`config.mk`:
```
export PLATFORM = asap7
export DESIGN_NAME = ffdiv_dispatch
export DESIGN_NICKNAME = d
export VERILOG_FILES = /design/src/rtl/ffdiv_pkg.sv /design/src/rtl/ffdiv_req_fifo.sv /design/src/rtl/ffdiv_dispatch.sv
export SDC_FILE = /design/constraint.sdc
export NUM_CORES = 1
export LEC_CHECK = 0
export BUFFER_PORTS_ARGS = -buffer_cell BUFx2_ASAP7_75t_R
export CAP_MARGIN = 20
export CORE_MARGIN = 2
export CORE_UTILIZATION = 45
export CORNER = WC
export DETAILED_ROUTE_END_ITERATION = 16
export PLACE_DENSITY = 0.75
export SLEW_MARGIN = 20
export SYNTH_ARGS = -nofsm -noshare
export SYNTH_HDL_FRONTEND = slang
export SYNTH_HIERARCHICAL = 1
export SYNTH_MINIMUM_KEEP_SIZE = 0
export SYNTH_SLANG_ARGS = --single-unit
```
`constraint.sdc`:
```
# times in ps, capacitances in fF
create_clock -name clk -period 976 [get_ports clk]
set_input_delay 146.4 -clock clk [delete_from_list [all_inputs] [get_ports clk]]
set_output_delay 146.4 -clock clk [all_outputs]
set_load 2 [all_outputs]
```
`src/rtl/ffdiv_pkg.sv`:
```
// Shared types and constants for the ffdiv request dispatcher.
// Defines operand/flag widths, the FSM state encoding and the queued request layout.
package ffdiv_pkg;

  localparam int OPERAND_WIDTH = 32;
  localparam int FLAG_SIZE     = 5;
  localparam int TAG_WIDTH     = 4;
  localparam int ITR_WIDTH     = $clog2(OPERAND_WIDTH);

  // Divider flag bit positions: {NaNF, OVF, INF, UF, ZF}
  localparam int NANF = 4;
  localparam int OVF  = 3;
  localparam int INF  = 2;
  localparam int UF   = 1;
  localparam int ZF   = 0;

  localparam logic [OPERAND_WIDTH-1:0] QNAN         = 32'h7FC0_0000;
  localparam logic [FLAG_SIZE-1:0]     TIMEOUT_FLAG = FLAG_SIZE'(1 << NANF);

  typedef enum logic [1:0] {
    IDLE     = 2'd0,
    ISSUE    = 2'd1,
    WAIT_RDY = 2'd2,
    DRAIN    = 2'd3
  } dispatch_state_e;

  typedef struct packed {
    logic [OPERAND_WIDTH-1:0] op1;
    logic [OPERAND_WIDTH-1:0] op2;
    logic [TAG_WIDTH-1:0]     tag;
  } req_entry_t;

  // Debug view: FSM state plus the iteration count sampled with the last result.
  typedef struct packed {
    dispatch_state_e          state;
    logic [ITR_WIDTH-1:0]     itr_count;
  } dispatch_dbg_t;

endpackage

```
`src/rtl/ffdiv_req_fifo.sv`:
```
// Synchronous request FIFO of req_entry_t; pointers wrap modulo DEPTH (power of two).
// Push is ignored when full and pop when empty; simultaneous push and pop are allowed.
module ffdiv_req_fifo
  import ffdiv_pkg::*;
#(
  parameter int DEPTH = 4
) (
  input  logic                     clk,
  input  logic                     rst_n,
  input  logic                     push,
  input  req_entry_t               push_data,
  input  logic                     pop,
  output req_entry_t               pop_data,
  output logic [$clog2(DEPTH):0]   count,
  output logic                     full,
  output logic                     empty
);

  localparam int              AW      = $clog2(DEPTH);
  localparam logic [AW:0]     DEPTH_C = (AW + 1)'(DEPTH);

  req_entry_t        mem [DEPTH];
  logic [AW-1:0]     wr_ptr;
  logic [AW-1:0]     rd_ptr;
  logic              do_push;
  logic              do_pop;

  assign full     = (count == DEPTH_C);
  assign empty    = (count == '0);
  assign do_push  = push & ~full;
  assign do_pop   = pop & ~empty;
  assign pop_data = mem[rd_ptr];

  always_ff @(posedge clk) begin
    if (do_push) begin
      mem[wr_ptr] <= push_data;
    end
  end

  always_ff @(posedge clk) begin
    if (!rst_n) begin
      wr_ptr <= '0;
      rd_ptr <= '0;
      count  <= '0;
    end else begin
      if (do_push) begin
        wr_ptr <= wr_ptr + 1'b1;
      end
      if (do_pop) begin
        rd_ptr <= rd_ptr + 1'b1;
      end
      case ({do_push, do_pop})
        2'b10:   count <= count + 1'b1;
        2'b01:   count <= count - 1'b1;
        default: count <= count;
      endcase
    end
  end

endmodule

```
`src/rtl/ffdiv_dispatch.sv`:
```
// Dispatcher in front of ffdiv_top: queues requests, issues one at a time, captures the
// divider result (or a timeout NaN) onto a valid/ready response port and keeps statistics.
module ffdiv_dispatch
  import ffdiv_pkg::*;
#(
  parameter int DEPTH     = 4,
  parameter int LAT_WIDTH = 8,
  parameter int TIMEOUT   = 64
) (
  input  logic                      clk,
  input  logic                      rst_n,
  // Request port: a request transfers on a rising edge where req_valid & req_ready.
  input  logic                      req_valid,
  output logic                      req_ready,
  input  logic [OPERAND_WIDTH-1:0]  req_op1,
  input  logic [OPERAND_WIDTH-1:0]  req_op2,
  input  logic [TAG_WIDTH-1:0]      req_tag,
  output logic                      div_en,
  output logic [OPERAND_WIDTH-1:0]  div_operand1,
  output logic [OPERAND_WIDTH-1:0]  div_operand2,
  input  logic                      div_ready,
  input  logic [OPERAND_WIDTH-1:0]  div_result,
  input  logic [FLAG_SIZE-1:0]      div_flag,
  input  logic [ITR_WIDTH-1:0]      div_itr_count,
  // Response port: a response transfers on a rising edge where rsp_valid & rsp_ready;
  // rsp_* hold steady while rsp_valid & ~rsp_ready.
  output logic                      rsp_valid,
  input  logic                      rsp_ready,
  output logic [OPERAND_WIDTH-1:0]  rsp_result,
  output logic [FLAG_SIZE-1:0]      rsp_flag,
  output logic [TAG_WIDTH-1:0]      rsp_tag,
  output logic [LAT_WIDTH-1:0]      rsp_latency,
  output logic                      rsp_timeout,
  output logic                      busy,
  output logic [31:0]               stat_count,
  output logic [31:0]               stat_lat_sum,
  output dispatch_dbg_t             dbg
);

  localparam logic [LAT_WIDTH-1:0] LAT_MAX   = '1;
  localparam logic [LAT_WIDTH-1:0] TIMEOUT_L = LAT_WIDTH'(TIMEOUT);

  dispatch_state_e           state;
  dispatch_state_e           state_next;
  logic                      pop;
  logic                      capture;
  logic                      expire;

  req_entry_t                push_entry;
  req_entry_t                head;
  logic [$clog2(DEPTH):0]    fifo_count;
  logic                      fifo_full;
  logic                      fifo_empty;

  logic [TAG_WIDTH-1:0]      cur_tag;
  logic [LAT_WIDTH-1:0]      lat_cnt;
  logic [LAT_WIDTH-1:0]      done_lat;
  logic [ITR_WIDTH-1:0]      itr_q;

  assign push_entry = '{op1: req_op1, op2: req_op2, tag: req_tag};

  ffdiv_req_fifo #(
    .DEPTH (DEPTH)
  ) u_fifo (
    .clk       (clk),
    .rst_n     (rst_n),
    .push      (req_valid & req_ready),
    .push_data (push_entry),
    .pop       (pop),
    .pop_data  (head),
    .count     (fifo_count),
    .full      (fifo_full),
    .empty     (fifo_empty)
  );

  // req_ready comes from the registered count only, so a full FIFO never accepts
  // even when a pop happens in the same cycle.
  assign req_ready = ~fifo_full;
  assign busy      = (state != IDLE) || (fifo_count != '0);
  assign div_en    = (state == ISSUE) || (state == WAIT_RDY);

  assign dbg.state     = state;
  assign dbg.itr_count = itr_q;

  always_ff @(posedge clk) begin
    if (!rst_n) begin
      state <= IDLE;
    end else begin
      state <= state_next;
    end
  end

  always_comb begin
    state_next = state;
    pop        = 1'b0;
    capture    = 1'b0;
    expire     = 1'b0;
    case (state)
      IDLE: begin
        // A still-high ready from the previous op must drop before a new issue.
        if (!fifo_empty && !rsp_valid && !div_ready) begin
          pop        = 1'b1;
          state_next = ISSUE;
        end
      end
      ISSUE: begin
        state_next = WAIT_RDY;
      end
      WAIT_RDY: begin
        if (div_ready) begin
          capture    = 1'b1;
          state_next = DRAIN;
        end else if (lat_cnt >= TIMEOUT_L) begin
          expire     = 1'b1;
          state_next = DRAIN;
        end
      end
      DRAIN: begin
        if (!div_ready) begin
          state_next = IDLE;
        end
      end
      default: begin
        state_next = IDLE;
      end
    endcase
  end

  assign done_lat = capture ? lat_cnt : TIMEOUT_L;

  // Operands and tag load on the pop edge so they are valid for the whole ISSUE cycle.
  always_ff @(posedge clk) begin
    if (!rst_n) begin
      div_operand1 <= '0;
      div_operand2 <= '0;
      cur_tag      <= '0;
      lat_cnt      <= '0;
    end else if (pop) begin
      div_operand1 <= head.op1;
      div_operand2 <= head.op2;
      cur_tag      <= head.tag;
      lat_cnt      <= LAT_WIDTH'(1);
    end else if (div_en && (lat_cnt != LAT_MAX)) begin
      lat_cnt      <= lat_cnt + 1'b1;
    end
  end

  always_ff @(posedge clk) begin
    if (!rst_n) begin
      rsp_valid    <= 1'b0;
      rsp_result   <= '0;
      rsp_flag     <= '0;
      rsp_tag      <= '0;
      rsp_latency  <= '0;
      rsp_timeout  <= 1'b0;
      stat_count   <= '0;
      stat_lat_sum <= '0;
      itr_q        <= '0;
    end else if (capture || expire) begin
      rsp_valid    <= 1'b1;
      rsp_result   <= capture ? div_result : QNAN;
      rsp_flag     <= capture ? div_flag : TIMEOUT_FLAG;
      rsp_tag      <= cur_tag;
      rsp_latency  <= done_lat;
      rsp_timeout  <= expire;
      stat_count   <= stat_count + 32'd1;
      stat_lat_sum <= stat_lat_sum + 32'(done_lat);
      itr_q        <= capture ? div_itr_count : '0;
    end else if (rsp_valid && rsp_ready) begin
      rsp_valid    <= 1'b0;
    end
  end

endmodule

```
; ---- Yosys cells after proc, flatten, opt, wreduce, memory -nomap -nowiden
; Memories as Yosys holds them, arrays and structs flattened. A register that Yosys moved wholly into a read port is not among the register bits.
; Cells that the tools add are included.
[totals]
output_inout_bits = 189
memories = 1
ff_bits = 137
inputBits = 115
wordCells = 83
ramBits = 272
[mem_list]
columns = memory, depth, width, rd, rd_clocked_by_memory_dff, write_ports, line_no
row1 = u_fifo.mem, 4, 68, 1, 1, 1, ffdiv_req_fifo.sv:22  ; req_entry_t mem [DEPTH];
[classes]
n_mux = 23
n_reduce_logical = 20
eq_ne = 10
bitwise_logic = 6
magnitude_cmp = 1
n_addsub = 7
[op_table]
columns = cell, count
row1 = $add A32 B1 Y32 const B, 1
row2 = $add A32 B8 Y32, 1
row3 = $mux W32, 1
row4 = $mux W1, 13
row5 = $mux W5, 2
row6 = $add A8 B1 Y8 const B, 1
row7 = $ge A8 B7 Y1 const B, 1
row8 = $mux W2, 4
row9 = $mux W8, 1
row10 = $ne A8 B8 Y1 const B, 1
row11 = $pmux W2 S4, 1
row12 = $reduce_bool A2 Y1, 4
row13 = $eq A2 B2 Y1 const B, 3
row14 = $pmux W3 S2, 1
row15 = $add A2 B1 Y2 const B, 2
row16 = $eq A2 B1 Y1 const B, 2
row17 = $logic_and A1 B1 Y1, 4
row18 = $logic_not A1 Y1, 4
row19 = $ne A2 B2 Y1 const B, 2
row20 = $add A3 B1 Y3 const B, 1
row21 = $and A1 B1 Y1, 3
row22 = $eq A3 B3 Y1 const B, 1
row23 = $logic_not A3 Y1, 1
row24 = $logic_or A1 B1 Y1, 3
row25 = other kinds (7), 9

; ---- Longest topological paths before layout
; Gate-level depths: netlist of the first run.
[depth]
word_depth = 9
ltp_mapped = 17
depth_no_buf = 11

; ---- Cells and area by module
; The synthesis of the first run kept the hierarchy.
[by_module_without_submodules]
columns = module, instances, area_each_um2, cells_per_inst, seq_area_each_um2
row1 = ffdiv_req_fifo, 1, 183.504, 1461, 81.940
row2 = ffdiv_dispatch, 1, 144.867, 1215, 57.737

; ---- Least setup slack after synthesis of the first run
; Ideal clock, no wire load.
[synth_timing]
path_type = input -> register
start = input port div_ready
end = register stat_lat_sum[30]
setup_time_ps = 29.8
n_path_buf = 6
path_slack_ps = 66.3
required_time_ps = 946.2
t_arrival_ps = 879.9
cell_stages = 17
path_cell_list = BUFx3 INVx3 OR3x1 BUFx2 BUFx2 OR2x2 BUFx2 FAx1 INVx1 AO221x1 AO21x1 AO22x1 AND3x1 BUFx2 BUFx2 OR5x1 NAND2x1
[synth_between]
elab_chain_len = 4
elab_cells_between_ends = 7
classes_between = 1 x add/sub / 5 x mux / 1 x reduce/logical
[synth_lines]
columns = element, line_no
row1 = "start, declared", ffdiv_dispatch.sv:21  ; input logic div_ready,
row2 = $mux W1, ffdiv_dispatch.sv:110  ; if (div_ready) begin
row3 = $mux W1, ffdiv_dispatch.sv:98  ; case (state)
row4 = $mux W8, ffdiv_dispatch.sv:129  ; assign done_lat = capture ? lat_cnt : TIMEOUT_L;
row5 = $add A32 B8 Y32, ffdiv_dispatch.sv:167  ; stat_lat_sum <= stat_lat_sum + 32'(done_lat);
row6 = "end signal, assigned", ffdiv_dispatch.sv:167
row7 = "end, declared", ffdiv_dispatch.sv:36  ; output logic [31:0] stat_lat_sum,
; Several ways; a longest one is shown, not always the timed one.
; A chain may end at the register's enable or synchronous reset.

; ---- Final worst setup path of the first run
[layout_timing]
start = register state[0]
end = register stat_lat_sum[28]
[layout_between]
elab_chain_len = 4
elab_cells_between_ends = 6
classes_between = 1 x add/sub / 1 x eq/ne / 3 x mux / 1 x reduce/logical
[layout_lines]
columns = element, line_no
row1 = "start, declared", ffdiv_dispatch.sv:43  ; dispatch_state_e state;
row2 = "start signal, assigned", ffdiv_dispatch.sv:89  ; state <= state_next;
row3 = $eq A2 B2 Y1 *, ffdiv_dispatch.sv:98
row4 = $mux W1, ffdiv_dispatch.sv:98
row5 = $mux W8, ffdiv_dispatch.sv:129
row6 = $add A32 B8 Y32, ffdiv_dispatch.sv:167
; Every way passes the cells marked *; elsewhere a longest branch is shown, timed or not.

==> flow_summary.ini, run 1 <==
[timing]
hold_viol = 0
rsz0062_at_grt = no
timing.final.max_slew_violations = 0
worst_slew_pin_slew_ps = 242.1
post-route-min-period_ps = 807.1
max_freq_mhz = 1239
finalSetupTns_ps = 0
slew_headroom = 0.2433
finClkSkew_ps = 20.15
finalSetupViolCount = 0
fin_crit_sh = 0.8270

[clocking]
numCtsBuffers = 27
insertion_delay_ps = 147
cts_setup_buffers = 0
cts.sinks = 479
cts_tree = done
cts-resized-gates = 0
htreeDepth = 1
clk_pin_slew_ps = 26
holdBufCountCts = 0
clockRootBuffer = BUFx8
clock_path_buffers = 3

[setup_path]
critPathRequiredTime_ps = 1096
crit_type = flop to flop
crit_arrival_ps = 927
reg2regPathDepth = 11
start_kind = flop
critPathMaxStageDelay_ps = 140
crit_family = simple AND/OR/NAND/NOR gates
worstPathCellList = INVx2 > OR3x1 > OR2x2 > FAx1 > INVx1 > AO221x1 > AO21x1 > AO22x1 > AND3x1 > OR5x1 > NAND2x1
end_kind = flop
reg2reg_to = stat_lat_sum[28]$_SDFFE_PN0P_
crit_path_top_delay_cell = DFFHQNx1
reg2reg_from = state[0]$_SDFFE_PN0P_
cp_max_fo = 18
r2r_slack_ps = 169
cp.buffers_inverters = 2

[yosys]
synth.distinct_cells = 47
yosys_warnings = 33
syn_area_um2 = 328.4
synth.top_cell.area_share = 0.4254
synthArstFlopShare = 0
synth_fp_nets = 2792
synth_flop_cell = DFFHQNx1
syn-mean-instance-area_um2 = 0.1227
synth-seq-area-share = 0.4254
yosysTopAreaCell = DFFHQNx1
ys_ff_latch = 479
synth_area_leaders = DFFHQNx1, AO21x1, NOR2x1
syn-instance-count = 2676

[routing]
drtIter0Drc = 555
ant_nets = 0
vias_per_cell = 7.229
num_vias = 21927
drc_errors = 0
wire_per_inst_um = 2.332
wirelength_um = 7074
firstDrtPassIters = 4

[global_routing]
gr-total-overflow = 0
grt_max_degree = 98
grt_pass1_wl_um = 10750
grt_usage = 0.08399
grt_pass1_vias = 20057

[die]
die_area_um2 = 961.8
die_w_um = 31.01
design.core.area_um2 = 720.3
rows = 99
die_h_um = 31.01
start_util = 0.4559
io_pins = 304

[cells_and_area]
final_common_cell = DFFHQNx1
fillers = 3465
drive_above_1_share = 0.2894
nets = 2880
mostFrequentLayoutCells = DFFHQNx1, AO21x1, INVx1, BUFx2, NOR2x1
syn_to_final_growth_pct = 7.246
diodes = 0

[power]
total_power_uw = 1405
power_density_nw_per_um2 = 3988
peakVddDrop_v = 0.002205
p_leak_uw = 4.546

[place]
dp_hpwl_um = 4832
gp_congestion = 0.5334
portBuffers = 303

[worst_hold_path]
hold_end = u_fifo/mem[1][40]$_DFFE_PP_
hp-start = req_op1[4]
hp-class = primary input to flop
hold_path_depth = 2

[status]
status = completed

[run]
max_cap_viol_count = 0
==> power breakdown <==
group / internal [uW] / total (uW) / switching [uW]
logic: 184 / 320 / 132
registers: 662 / 750 / 86.2
clock network: 175 / 335 / 160
total: 1020 / 1400 / 379
==> state kept, by name (all words and copies together), names as in the netlist, named ones only <==
signal / count
u_fifo/mem: 272
div_operand1: 32
div_operand2: 32
rsp_result: 32
stat_count: 32
stat_lat_sum: 32
lat_cnt: 8
rsp_latency: 8
itr_q: 5
rsp_flag: 5
cur_tag: 4
rsp_tag: 4
u_fifo/count: 3
state: 2
u_fifo/rd_ptr: 2
u_fifo/wr_ptr: 2
rsp_timeout: 1
rsp_valid: 1
==> cell type report <==
class | count | area (um^2) | share of cell area
clock buffer | 41 | 10.22 | 0.02902
inverter | 350 | 15.45 | 0.04389
sequential | 479 | 139.8 | 0.3969
clock inverter | 9 | 1.254 | 0.003560
timing repair buffer | 336 | 26.93 | 0.07647
tap | 248 | 7.232 | 0.02053
multi-input combinational | 1570 | 151.3 | 0.4297
==> routing by layer <==
| layer | wire, um | global-route usage |
|---|---|---|
| M2 | 2751 | 0.1918 |
| M3 | 3296 | 0.1661 |
| M4 | 749 | 0.03123 |
| M5 | 277 | 0.02134 |
| M6 | 0 | 0 |
| M7 | 0 | 0 |
==> cell usage after synthesis (all sizes together), types with 8 or more instances <==
cell type  number
AND2           81
INV           350
AND3           86
OA21           22
DFFHQN        479
OR4            28
XNOR2          28
OAI21          26
OA211         158
AOI21          71
OR5            16
AO21          471
NAND2         112
NOR2          286
OR2            96
BUF           277
AND4            8
OR3            43
==> through the flow <==
step	hold slack [ps]	cells	util	setup slack, ps	instance area, um^2
after global routing	25.22	3033	0.4889	143.0	352.2
final	35.81	3033	0.4889	168.9	352.2
after global placement	91.21	2973	0.4697	149.4	338.3
after detailed placement	90.22	2975	0.4706	141.8	338.9
after floorplan	83.12	2676	-	66.25	328.4
after CTS	29.31	3025	0.4865	174.5	350.4
==> how the worst max path moves through the flow <==
stage,end,from,depth (start not counted)
6_report,stat_lat_sum[28]$_SDFFE_PN0P_,state[0]$_SDFFE_PN0P_,11
3_3_place_gp,stat_lat_sum[28]$_SDFFE_PN0P_,div_ready,12
5_1_grt,stat_lat_sum[28]$_SDFFE_PN0P_,state[0]$_SDFFE_PN0P_,11
2_1_floorplan,stat_lat_sum[30]$_SDFFE_PN0P_,div_ready,17
4_1_cts,stat_lat_sum[28]$_SDFFE_PN0P_,state[0]$_SDFFE_PN0P_,11
3_5_place_dp,stat_lat_sum[28]$_SDFFE_PN0P_,div_ready,12
==> kinds of logic (layout without fill, tap and decap cells) <==
kind of cell,count (synthesis),after routing,share of synthesized area
buffers and inverters,627,736,0.1138
and+or+nand+nor,759,759,0.2063
xor gates and xnor gates,33,33,0.01621
AOI/OAI and AO/OA,775,775,0.2368
DFF,479,479,0.4254
adders and majority gates,3,3,0.001421
No activity file was read; power rests on OpenSTA's default activity.
==> run 2, diff against run 1 <==
==> constraint.sdc (replaced) <==
# times in ps, capacitances in fF
create_clock -name clk -period 810 [get_ports clk]
set_input_delay 121.5 -clock clk [delete_from_list [all_inputs] [get_ports clk]]
set_output_delay 121.5 -clock clk [all_outputs]
set_load 2 [all_outputs]
==> run 2 against run 1 <==
- maximum frequency is 14% higher
- sequential power is 20% higher
- critical path depth fell by 1
- core utilization increased by 0.26 points
- non-clock buffer count rose by 16
- first-iteration DRC count grew 12%
==> flow_summary.ini, run 2 (synthesis gave the netlist of run 1 again) <==
[power]
p_sw_frac = 0.2638
power_frac_comb = 0.222
peakVddDrop_v = 0.002282
p_leak_uw = 4.597
power_density_nw_per_um2 = 4912
p_int_uw = 1276
total_power_uw = 1739
p_seq_frac = 0.519
pwr-share-clk = 0.259
p_sw_uw = 458.6

[setup_path]
crit_top_cell = OR5x1
crit_arrival_ps = 831
critPathRequiredTime_ps = 932
crit_type = flop to flop
worstPathCellList = INVx2 > OR5x1 > FAx1 > INVx1 > AO221x1 > AO21x2 > AO22x2 > AND3x1 > OR5x1 > NAND2x1
end_kind = flop
r2r_slack_ps = 100
start_kind = flop
reg2regPathDepth = 10
cp_max_fo = 18
crit_path_top_delay_cell = AND3x1
reg2reg_to = stat_lat_sum[30]$_SDFFE_PN0P_
reg2reg_from = state[0]$_SDFFE_PN0P_
critPathMaxStageDelay_ps = 97

[cells_and_area]
largest_reg_flops = 272
syn_to_final_growth_pct = 7.806
top_register = u_fifo/mem
nets = 2897
mostFrequentLayoutCells = DFFHQNx1, AO21x1, INVx1, BUFx2, NOR2x1
ff_latch_area_um2 = 139.8
fillers = 3521
multiInputGateArea_um2 = 151.3
diodes = 0
drive_above_1_share = 0.2947
final_common_cell = DFFHQNx1

[worst_hold_path]
hold_end = u_fifo/mem[0][46]$_DFFE_PP_
hp-start = req_op1[10]
hp-class = primary input to flop
hold_path_depth = 2

[clocking]
clockRootBuffer = BUFx8
cts-resized-gates = 0
clock_path_buffers = 3
cts.sinks = 479
numCtsBuffers = 28
clk_pin_slew_ps = 25
holdBufCountCts = 0
cts_setup_buffers = 0
htreeDepth = 1
insertion_delay_ps = 148
cts_tree = done

[die]
rows = 99
start_util = 0.4559
die_area_um2 = 961.8
die_h_um = 31.01
die_w_um = 31.01
io_pins = 304
design.core.area_um2 = 720.3

[timing]
slew_headroom = 0.2344
post-route-min-period_ps = 709.8
hold_viol = 0
finClkSkew_ps = 17.21
rsz0062_at_grt = no
max_freq_mhz = 1409
fin_crit_sh = 0.8763
timing.final.max_slew_violations = 0
worst_slew_pin_slew_ps = 245.0
finalSetupTns_ps = 0
finalSetupViolCount = 0

[global_routing]
grt_max_degree = 80
grt_use_m2 = 0.1875
m3_usage = 0.1728
use_m4 = 0.03253
gr-total-overflow = 0
busiest_layer = M2
grt_usage = 0.08470
grt_pass1_wl_um = 10830
grt_pass1_vias = 20333

[routing]
firstDrtPassIters = 4
wirelength_um = 7135
vias_per_cell = 7.221
wire_per_inst_um = 2.339
ant_nets = 0
num_vias = 22032
drtIter0Drc = 622
drc_errors = 0

[place]
gp_congestion = 0.5382
portBuffers = 303
dp_hpwl_um = 4977

[status]
status = completed

[run]
max_cap_viol_count = 0
## run 2: cell types whose count changed in the layout (fill, tap and decap cells not counted), sizes merged
cell / delta
BUF: +20
CKINVDC: -2
## run 2: cell type report
cell class	instances	share of cell area
multi-input cells	1570	0.4275
clock inverters	7	0.001812
inverters	350	0.04362
repair buffers	352	0.07702
well taps	248	0.02043
flip-flops and latches	479	0.3948
clock buffers	45	0.03480
## run 2: per-stage QoR
| stage | hold slack, ps | setup slack (ps) | cell area (um^2) | cells | util |
|---|---|---|---|---|---|
| 6_report | 12.38 | 100.2 | 354.0 | 3051 | 0.4915 |
| 5_1_grt | 2.836 | 68.25 | 354.0 | 3051 | 0.4915 |
| 4_1_cts | 3.823 | 102.5 | 353.7 | 3049 | 0.4910 |
| 3_5_place_dp | 90.85 | 17.22 | 340.7 | 2997 | 0.4730 |
| 3_3_place_gp | 90.98 | 20.96 | 340.2 | 2995 | 0.4723 |
| 2_1_floorplan | 83.12 | 1.848 | 328.6 | 2676 | - |
## run 2: how the worst max path moves through the flow
stage,start,to,slack [ps],cells after the start
final,state[0]$_SDFFE_PN0P_,stat_lat_sum[30]$_SDFFE_PN0P_,100,10
after detailed placement,div_ready,stat_lat_sum[26]$_SDFFE_PN0P_,17,11
after global routing,state[0]$_SDFFE_PN0P_,stat_lat_sum[28]$_SDFFE_PN0P_,68,10
after global placement,div_ready,stat_lat_sum[30]$_SDFFE_PN0P_,21,11
after floorplan,div_ready,stat_lat_sum[30]$_SDFFE_PN0P_,2,17
after CTS,state[0]$_SDFFE_PN0P_,stat_lat_sum[28]$_SDFFE_PN0P_,103,10
## run 2: metal layers
| metal | wire, um | vias up |
|---|---|---|
| M5 | 245 | 0 |
| M6 | 0 | 0 |
| M4 | 745 | 201 |
| M3 | 3379 | 1107 |
| M7 | 0 | - |
| M2 | 2764 | 11874 |
| M1 | - | 8850 |
## run 2: power groups by stage
| stage | Clock, uW | Combinational [uW] | Sequential [uW] |
|---|---|---|---|
| 2_1_floorplan | 0 | 349 | 912 |
| 3_3_place_gp | 0 | 377 | 919 |
| 3_5_place_dp | 0 | 384 | 922 |
| 4_1_cts | 455 | 387 | 903 |
| 5_1_grt | 472 | 409 | 910 |
| 6_report | 450 | 386 | 902 |
## run 2: critical path, delay by kind of cell (launching register included)
kind	cells	cell delay (ps)
AO/OA/AOI/OAI	3	153
AND/OR/NAND/NOR	4	303
flip-flops	1	85
adder cells (fa/ha/maj)	1	76
buffers and inverters	2	64
